### config.mk
export PLATFORM = ihp-sg13g2
export DESIGN_NAME = regfile_sc_flat
export DESIGN_NICKNAME = d
export VERILOG_FILES = /design/src/rtl/regfile_sc_if.sv /design/src/rtl/regfile_sc.sv /design/src/flat_wrapper.sv
export SDC_FILE = /design/constraint.sdc
export NUM_CORES = 2
export LEC_CHECK = 0
export BUFFER_PORTS_ARGS = -buffer_cell sg13g2_buf_2
export CAP_MARGIN = 20
export CELL_PAD_IN_SITES_DETAIL_PLACEMENT = 1
export CELL_PAD_IN_SITES_GLOBAL_PLACEMENT = 1
export CORE_ASPECT_RATIO = 1.4
export CORE_MARGIN = 20
export CORE_UTILIZATION = 54
export DETAILED_ROUTE_END_ITERATION = 12
export PLACE_DENSITY = 0.82
export SLEW_MARGIN = 0
export SYNTH_ARGS = -nofsm -noshare
export SYNTH_HDL_FRONTEND = slang
export SYNTH_SLANG_ARGS = --single-unit
### constraint.sdc
create_clock -name clk -period 27.3 [get_ports clk]
set_input_delay 1.365 -clock clk [delete_from_list [all_inputs] [get_ports clk]]
set_output_delay 1.365 -clock clk [all_outputs]
set_load 0.02 [all_outputs]
### src/rtl/regfile_sc_if.sv
// regfile_sc_if
// Syscall queue drain bus between the register file's syscall FIFO and
// its consumer (console / testbench).
//   sc_valid  FIFO head is valid
//   sc_ready  consumer accepts the head this cycle
//   sc_code   0=INT, 1=CHAR, 2=EXIT
//   sc_data   argument carried by the head entry
// master: the FIFO side (regfile_sc). slave: the consumer side.
interface regfile_sc_if #(
  parameter int DATA_W = 32
) ();
  logic              sc_valid;
  logic              sc_ready;
  logic [1:0]        sc_code;
  logic [DATA_W-1:0] sc_data;

  modport master (
    output sc_valid,
    output sc_code,
    output sc_data,
    input  sc_ready
  );

  modport slave (
    input  sc_valid,
    input  sc_code,
    input  sc_data,
    output sc_ready
  );
endinterface

### src/rtl/regfile_sc.sv
// regfile_sc
// Decode-stage register file for the pipelined MIPS core with a queued
// syscall unit. Two registered read ports, one write port with a link
// register override, and a small FIFO of captured syscalls that a console
// drains over the sc bus. An EXIT syscall moves the block into a
// drain-then-halt sequence.
//
// Ports:
//   clk, rst                 clock, asynchronous active-high reset
//   rs, rt                   read indices (data appears after the edge)
//   rd, write_data           write index and value
//   sig_reg_write, sig_jal   write enable, redirect write to RA_IDX
//   instr, instr_valid       instruction in decode (syscall = 32'h0000000C)
//   read_data_1/2            registered read data
//   stall                    FIFO full or not running; pipeline holds
//   halt                     core finished (sticky until rst)
//   sc                       syscall drain bus (regfile_sc_if.master)
//
// Build option: REGFILE_BYPASS_EN selects write-first reads (a read or
// syscall sample of the register being written this edge sees the new
// value). Without it, reads are read-first.
module regfile_sc #(
  parameter int DATA_W   = 32,
  parameter int ADDR_W   = 5,
  parameter int RA_IDX   = 31,
  parameter int V0_IDX   = 2,
  parameter int A0_IDX   = 4,
  parameter int SQ_DEPTH = 4
) (
  input  logic              clk,
  input  logic              rst,
  input  logic [ADDR_W-1:0] rs,
  input  logic [ADDR_W-1:0] rt,
  input  logic [ADDR_W-1:0] rd,
  input  logic [DATA_W-1:0] write_data,
  input  logic              sig_reg_write,
  input  logic              sig_jal,
  input  logic [31:0]       instr,
  input  logic              instr_valid,
  output logic [DATA_W-1:0] read_data_1,
  output logic [DATA_W-1:0] read_data_2,
  output logic              stall,
  output logic              halt,
  regfile_sc_if.master      sc
);

  localparam int NREGS = 2 ** ADDR_W;
  localparam int PTR_W = $clog2(SQ_DEPTH);
  localparam int CNT_W = PTR_W + 1;

  localparam logic [ADDR_W-1:0] RA = ADDR_W'(RA_IDX);
  localparam logic [ADDR_W-1:0] V0 = ADDR_W'(V0_IDX);
  localparam logic [ADDR_W-1:0] A0 = ADDR_W'(A0_IDX);

  localparam logic [1:0] SC_INT  = 2'd0;
  localparam logic [1:0] SC_CHAR = 2'd1;
  localparam logic [1:0] SC_EXIT = 2'd2;

`ifdef REGFILE_BYPASS_EN
  localparam bit BYPASS = 1'b1;
`else
  localparam bit BYPASS = 1'b0;
`endif

  typedef enum logic [1:0] {RUN, DRAIN, HALTED} state_t;

  state_t state, next_state;

  logic [DATA_W-1:0] regs [NREGS];
  logic [1:0]        code_mem [SQ_DEPTH];
  logic [DATA_W-1:0] data_mem [SQ_DEPTH];
  logic [PTR_W-1:0]  head, tail;
  logic [CNT_W-1:0]  count;

  logic              full, push, pop, exit_push;
  logic [1:0]        push_code;
  logic [DATA_W-1:0] push_data;
  logic [ADDR_W-1:0] wr_target;
  logic              wr_en;
  logic [DATA_W-1:0] rd1_next, rd2_next, v0_val, a0_val;

  // Index 0 always reads zero; with bypass a hit on the live write target
  // returns the incoming value instead of the stored one.
  function automatic logic [DATA_W-1:0] read_view(
    input logic [ADDR_W-1:0] idx,
    input logic [DATA_W-1:0] stored,
    input logic              hit,
    input logic [DATA_W-1:0] wdata
  );
    if (idx == '0)
      return '0;
    else if (hit)
      return wdata;
    else
      return stored;
  endfunction

  assign wr_target = sig_jal ? RA : rd;
  assign wr_en     = sig_reg_write && (state == RUN) && (wr_target != '0);

  assign rd1_next = read_view(rs, regs[rs], BYPASS && wr_en && (rs == wr_target), write_data);
  assign rd2_next = read_view(rt, regs[rt], BYPASS && wr_en && (rt == wr_target), write_data);
  assign v0_val   = read_view(V0, regs[V0], BYPASS && wr_en && (V0 == wr_target), write_data);
  assign a0_val   = read_view(A0, regs[A0], BYPASS && wr_en && (A0 == wr_target), write_data);

  assign full          = (count == CNT_W'(SQ_DEPTH));
  assign sc.sc_valid   = (count != '0);
  assign sc.sc_code    = code_mem[head];
  assign sc.sc_data    = data_mem[head];
  assign pop           = sc.sc_valid && sc.sc_ready;
  assign stall         = full || (state != RUN);
  assign halt          = (state == HALTED);

  // Register array and the two registered read ports. Index 0 is never
  // written, so it stays at its reset value of zero.
  always_ff @(posedge clk or posedge rst) begin
    if (rst) begin
      for (int i = 0; i < NREGS; i++) regs[i] <= '0;
      read_data_1 <= '0;
      read_data_2 <= '0;
    end else begin
      if (wr_en) regs[wr_target] <= write_data;
      read_data_1 <= rd1_next;
      read_data_2 <= rd2_next;
    end
  end

  // Syscall decode: an unrecognised v0 code is silently dropped. Capture
  // is already gated by !full, so a blocked syscall is simply re-presented
  // by the stalled pipeline.
  always_comb begin
    push      = 1'b0;
    exit_push = 1'b0;
    push_code = SC_INT;
    push_data = '0;
    if (instr_valid && (instr == 32'h0000000C) && (state == RUN) && !full) begin
      if (v0_val == DATA_W'(1)) begin
        push      = 1'b1;
        push_code = SC_INT;
        push_data = a0_val;
      end else if (v0_val == DATA_W'(11)) begin
        push      = 1'b1;
        push_code = SC_CHAR;
        push_data = DATA_W'(a0_val[7:0]);
      end else if (v0_val == DATA_W'(10)) begin
        push      = 1'b1;
        exit_push = 1'b1;
        push_code = SC_EXIT;
      end
    end
  end

  // Syscall FIFO. Pointers wrap naturally because SQ_DEPTH is a power of
  // two; a simultaneous push and pop leaves the count unchanged.
  always_ff @(posedge clk or posedge rst) begin
    if (rst) begin
      for (int i = 0; i < SQ_DEPTH; i++) begin
        code_mem[i] <= '0;
        data_mem[i] <= '0;
      end
      head  <= '0;
      tail  <= '0;
      count <= '0;
    end else begin
      if (push) begin
        code_mem[tail] <= push_code;
        data_mem[tail] <= push_data;
        tail           <= tail + 1'b1;
      end
      if (pop) head <= head + 1'b1;
      case ({push, pop})
        2'b10:   count <= count + 1'b1;
        2'b01:   count <= count - 1'b1;
        default: count <= count;
      endcase
    end
  end

  // Run-state register.
  always_ff @(posedge clk or posedge rst) begin
    if (rst) state <= RUN;
    else     state <= next_state;
  end

  // No pushes happen outside RUN, so in DRAIN the EXIT entry is the last
  // one queued; popping an EXIT head therefore ends the drain.
  always_comb begin
    next_state = state;
    case (state)
      RUN:     if (exit_push) next_state = DRAIN;
      DRAIN:   if (pop && (sc.sc_code == SC_EXIT)) next_state = HALTED;
      HALTED:  next_state = HALTED;
      default: next_state = RUN;
    endcase
  end

endmodule

### src/flat_wrapper.sv
// flat-port wrapper written by rule: the top's interface ports become plain ports
module regfile_sc_flat 
#(
  parameter int DATA_W   = 32,
  parameter int ADDR_W   = 5,
  parameter int RA_IDX   = 31,
  parameter int V0_IDX   = 2,
  parameter int A0_IDX   = 4,
  parameter int SQ_DEPTH = 4
)
  (clk, rst, rs, rt, rd, write_data, sig_reg_write, sig_jal, instr, instr_valid, read_data_1, read_data_2, stall, halt, sc_sc_valid, sc_sc_code, sc_sc_data, sc_sc_ready);
  regfile_sc_if #(.DATA_W(DATA_W)) sc_i ();
  input  logic clk;
  input  logic rst;
  input  logic [ADDR_W-1:0] rs;
  input  logic [ADDR_W-1:0] rt;
  input  logic [ADDR_W-1:0] rd;
  input  logic [DATA_W-1:0] write_data;
  input  logic sig_reg_write;
  input  logic sig_jal;
  input  logic [31:0] instr;
  input  logic instr_valid;
  output logic [DATA_W-1:0] read_data_1;
  output logic [DATA_W-1:0] read_data_2;
  output logic stall;
  output logic halt;
  output wire logic [$bits(sc_i.sc_valid)-1:0] sc_sc_valid;
  output wire logic [$bits(sc_i.sc_code)-1:0] sc_sc_code;
  output wire logic [$bits(sc_i.sc_data)-1:0] sc_sc_data;
  input wire logic [$bits(sc_i.sc_ready)-1:0] sc_sc_ready;
  assign sc_sc_valid = sc_i.sc_valid;
  assign sc_sc_code = sc_i.sc_code;
  assign sc_sc_data = sc_i.sc_data;
  assign sc_i.sc_ready = sc_sc_ready;
  regfile_sc #(.DATA_W(DATA_W), .ADDR_W(ADDR_W), .RA_IDX(RA_IDX), .V0_IDX(V0_IDX), .A0_IDX(A0_IDX), .SQ_DEPTH(SQ_DEPTH)) u_core (.clk(clk), .rst(rst), .rs(rs), .rt(rt), .rd(rd), .write_data(write_data), .sig_reg_write(sig_reg_write), .sig_jal(sig_jal), .instr(instr), .instr_valid(instr_valid), .read_data_1(read_data_1), .read_data_2(read_data_2), .stall(stall), .halt(halt), .sc(sc_i));
endmodule
After elaboration in Yosys (flattened, before gate mapping)
Index checks and enable logic that the tools add are counted.
{"block": "word_totals", "reg_bits": 1233, "input_bits": 85}
{"block": "classes", "addsub": 4, "magnitude_cmp": 7, "n_eq_ne": 12, "muxes": 42, "n_bitwise": 5, "n_reduce_logical": 19}
{"op": "$bwmux 1024", "count": 1}
{"op": "$mux 32", "count": 12}
{"op": "$bmux 32 s5", "count": 2}
{"op": "$demux 32 s5", "count": 1}
{"op": "$bwmux 128", "count": 1}
{"op": "$eq 32x4->1 const B", "count": 3}
{"op": "$bmux 32 s2", "count": 1}
{"op": "$demux 32 s2", "count": 1}
{"op": "$eq 32x1->1 const B", "count": 1}
{"op": "$ge 6x6->1 const B", "count": 3}
{"op": "$mux 2", "count": 9}
{"op": "$not 5->6", "count": 3}
{"op": "$logic_not 5->1", "count": 2}
{"op": "$logic_and 1x1->1", "count": 9}
{"op": "$bwmux 8", "count": 1}
{"op": "$mux 8", "count": 1}
{"op": "$mux 1", "count": 7}
{"op": "$eq 2x2->1 const B", "count": 3}
{"op": "$ge 3x3->1 const B", "count": 2}
{"op": "$lt 6x1->1 const B", "count": 1}
{"op": "$not 2->3", "count": 2}
{"op": "$pmux 2 s3", "count": 1}
{"op": "$pmux 3 s2", "count": 1}
{"op": "$mux 5", "count": 1}
{"op": "16 further kinds", "count": 20}

Logic depth before layout (Yosys ltp)
{"block": "depth", "ltp_word": 8, "ltp_mapped": 11, "mapped_depth_nobuf": 6}

Worst setup path before layout
Ideal clock, no wire load.
{"block": "synth_path", "kind": "input to register", "from": "input rt[2]", "to": "register u_core.read_data_2[10]", "arrival_time_ns": 2.481, "path_slack_ns": 24.697, "stages": 6, "n_path_buf": 3, "cell_sequence": "buf_1 -> buf_2 -> buf_1 -> mux4_1 -> mux4_1 -> mux2_1"}
{"block": "synth_between", "elab_chain_cells": 5, "elab_cells_between_ends": 6, "classes_between": "mux (4); bitwise (1); reduce/logical (1)"}
{"item": "from (decl)", "line_no": "flat_wrapper.sv:16", "rtl": "input logic [ADDR_W-1:0] rt;"}
{"item": "$not 5->6 (not written as such)", "line_no": "regfile_sc.sv:102", "rtl": "assign rd2_next = read_view(rt, regs[rt], BYPASS && wr_en && (rt == wr_target), write_data);"}
{"item": "$bmux 32 s5", "line_no": "regfile_sc.sv:102"}
{"item": "$mux 32 (not written as such) (2 in a row)", "line_no": "regfile_sc.sv:102"}
{"item": "$mux 32 (*)", "line_no": "regfile_sc.sv:90", "rtl": "if (idx == '0)"}
{"item": "named net u_core.rd2_next[10]", "line_no": "regfile_sc.sv:80", "rtl": "logic [DATA_W-1:0] rd1_next, rd2_next, v0_val, a0_val;"}
{"item": "to (signal assigned)", "line_no": "regfile_sc.sv:124", "rtl": "read_data_2 <= rd2_next;"}
{"item": "to (decl)", "line_no": "regfile_sc.sv:41", "rtl": "output logic [DATA_W-1:0] read_data_2,"}
Mark *: on every way through the listed nets, which the timed path passes. The rest lies on a longest branch. The select of a mux whose other input is x is not followed.
A chain may end at the register's enable or synchronous reset.

Worst setup path in the final report
{"block": "layout_path", "from": "input rs[0]", "to": "register u_core.read_data_1[2]"}
{"block": "layout_between", "elab_chain_cells": 5, "elab_cells_between_ends": 6, "classes_between": "mux (4); bitwise (1); reduce/logical (1)"}
{"item": "from (decl)", "line_no": "flat_wrapper.sv:15", "rtl": "input logic [ADDR_W-1:0] rs;"}
{"item": "$not 5->6 (not written as such)", "line_no": "regfile_sc.sv:101", "rtl": "assign rd1_next = read_view(rs, regs[rs], BYPASS && wr_en && (rs == wr_target), write_data);"}
{"item": "$bmux 32 s5", "line_no": "regfile_sc.sv:101"}
{"item": "$mux 32 (not written as such) (2 in a row)", "line_no": "regfile_sc.sv:101"}
{"item": "$mux 32 (*)", "line_no": "regfile_sc.sv:90"}
{"item": "named net u_core.rd1_next[2]", "line_no": "regfile_sc.sv:80"}
{"item": "to (signal assigned)", "line_no": "regfile_sc.sv:123", "rtl": "read_data_1 <= rd1_next;"}
{"item": "to (decl)", "line_no": "regfile_sc.sv:40", "rtl": "output logic [DATA_W-1:0] read_data_1,"}
Marks and branches as above.

==> metrics <==
status complete, but fails checks; failing checks fanout limit; # Taps 0; max cap viols 0; Top delay family on crit path buffers and inverters; Synth top area share just over 50%; power per cell area 39.5 nW/um^2; final core utilization about three fifths; YS warnings 1; Placer Congestion a little over 0.5; critical path class in2reg; CP startpoint kind primary input; Starting DRT DRC Count 2808; Initial Utilization a little over half; total global routing overflow 0; HP Class reg2reg; Critical Path RT 27.61 ns; Std-Cell Core Area around 210000 sq um; Leak about 6000 nW; Mapped Cells about 4200; Num Clock Sinks 1201; grt peak-use layer Metal2; Worst-Skew Late Latency roughly 0.44 ns; syn_area_per_cell 27.2 sq um; count of different cell masters after synthesis 34; Post-Syn Area between 100000 and 150000 sq um; drt pass-1 iters 5; CTS resizes 0; Rel. slew slack between 50 and 60%; CP bufs+invs 8; top_reg_cell synth dfrbpq_1; CP max stage cell buf_1; post-synthesis sequential area ratio between 50% and 60%; worst path arrival time around 4.2 ns; top-count cell post-synth dfrbpq_1; Tot Pwr just under 5 mW; Crit path largest cell delay between 0.3 and 0.4 ns; initial antenna violation count 2; Vias between 40000 and 50000; post-CTS repair timing setup buffer count 0; top area cells in the synthesized netlist dfrbpq_1, mux4_1, mux2_1; largest net degree at the start of global routing 17; Cells after DPL approximately 4600; number of global-route vias before repair between 40000 and 50000; Remaining DRCs 0; HPWL Detailed 205000 um; diodes inserted 0; most frequent cells after synthesis dfrbpq_1, mux2_1, mux4_1; remaining antenna violation count 0; Die Area between 200000 and 250000 sq um; Fin. Hold Viols 0; Nets approximately 5000; crit share post-route approximately 14%; most used cell, CP buf_1; Metal4 usage in global routing 0.725%; Final Non-Filler Cells around 4800; row cnt 143; clock slew at reported path FFs around 0.020 ns; die width 428 um; Die H roughly 580 um; Slew Limit Fails 0; Clock Skew approximately 0.026 ns; max-fanout violation count 1; synthesis-stage register bit count between 1000 and 1500; Fmax 258 MHz; Longest Clk Path Bufs 4; Final setup viols 0; Metal2 usage between 30% and 40%; Net Count, Synth ~4300; CP endpoint kind flop; Worst Max-Slew Pin Slew 1.04 ns; H-tree levels 5; I/O Buffers between 150 and 200; TritonCTS clock tree done; Syn-to-layout area delta 9.65%; RSZ-0062 raised after global routing no; count of hold-fix buffers inserted at cts 0; share of layout cells above drive strength 1 between 10% and 20%; vias per cell roughly 8.6; first-pass GRT wire length between 300000 and 400000 um; CP cell instances buf_2, buf_1, buf_1, buf_1, buf_1, buf_1, buf_1, buf_1, mux4_1, mux4_1, mux2_1; grt Metal3 use 21.3%; wirelength, routed between 200000 and 300000 um; drt wl/cell about 58 um; largest area contributor in the netlist dfrbpq_1; Clock Tree Root buf_16; GR Util All Layers approximately 14%; Worst Path Max Fanout 8; io pins about 190; Max IR drop VDD about 0.0008 V; post-layout min period just under 4 ns; Num CTS Buffers 200; setup TNS 0 ns
==> cells in the final DEF, fill, tap and decap left out <==
master and instances:
and3_1 2, a22oi_1 63, nand2_1 70, a221oi_1 6, or2_1 5, a21oi_1 32, buf_2 185, inv_2 1
dfrbpq_1 1201, nand3b_1 2, nor4_2 8, and4_1 1, nand3_1 8, nand2_2 129, buf_1 745, nor3_1 18
a21o_1 2, xnor2_1 6, inv_1 70, nor2_1 64, or3_1 3, nor2_2 1, mux2_1 1139, and2_1 10
o21ai_1 149, nand4_1 24, nor4_1 16, mux4_1 580, buf_16 210, nand2b_1 27, nor3_2 2, nor2b_1 12
==> per-stage QoR <==
step                worst slack [ns]  instance area (sq um)  hold slack (ns)
finish                         23.43                 125000            0.280
global route                   23.40                 125000            0.292
CTS                            23.53                 125000            0.282
detailed placement             23.06                 115000            0.275
global placement               23.12                 115000            0.270
floorplan                       5.63                 114000            0.262
==> worst reg2reg max path: stages, from the launching register on <==
cell      delay (ns)
dfrbpq_1        0.19
nor2_2          0.17
nand2_1         0.13
or3_1           0.22
nor2_1          0.11
nand2_1         0.52
buf_1           0.40
buf_1           0.40
buf_1           0.37
buf_1           0.31
mux2_1          0.20
==> power by group <==
group / switching, mW / internal, mW
Sequential: 0.120 / 2.65
Clock: 0.565 / 1.12
Combinational: 0.194 / 0.278
Total: 0.879 / 4.05
==> per-layer routing <==
layer,share of wire [%],wire length (um)
Metal5,0.050,140
Metal4,4.1,11300
Metal3,42,119000
Metal2,53,149000
==> cell families (layout without fill, tap and decap cells) <==
logic type | Yosys count | in the layout | synth area share, %
AO/OA/AOI/OAI | 252 | 252 | 2.14
XOR/XNOR | 6 | 6 | 0.0764
buffers and inverters | 609 | 1211 | 5.27
flip-flops | 1201 | 1201 | 51.6
multiplexers | 1719 | 1719 | 37.5
AND/OR/NAND/NOR | 402 | 402 | 3.39
==> registers in the layout, summed over array words and instances (netlist names) <==
register / cells
u_core.a0_val: 32
u_core.tail: 2
u_core.data_mem: 128
u_core.head: 2
u_core.code_mem: 8
u_core.read_data_2: 32
u_core.state: 2
u_core.count: 3
u_core.regs: 928
u_core.v0_val: 32
u_core.read_data_1: 32
==> area by class of cell <==
class / instances / area, sq um
clock buffer: 210 / 9530
clock inverter: 1 / 5.44
fill: 10800 / 84700
inverter: 70 / 383
multi-input combinational: 2379 / 49200
sequential: 1201 / 58800
timing repair buffer: 930 / 7090
==> path summary, 6_finish.rpt <==
path                       cells after the start                               end  slack [ns]                            start
max reg2reg                                   10      u_core.regs[208]$_DFFE_PP0P_       24.16      u_core.state[0]$_DFFE_PP0P_
max in group asynchronous                     10      u_core.regs[707]$_DFFE_PP0P_       23.84                              rst
min reg2reg                                    2   u_core.data_mem[14]$_DFFE_PP0P_        0.28  u_core.data_mem[14]$_DFFE_PP0P_
max                                           11   u_core.read_data_1[2]$_DFF_PP0_       23.43                            rs[0]
min in group asynchronous                      3  u_core.read_data_1[13]$_DFF_PP0_        1.54                              rst
min                                            2   u_core.data_mem[14]$_DFFE_PP0P_        0.28  u_core.data_mem[14]$_DFFE_PP0P_
No activity file was read; power rests on OpenSTA's default activity.
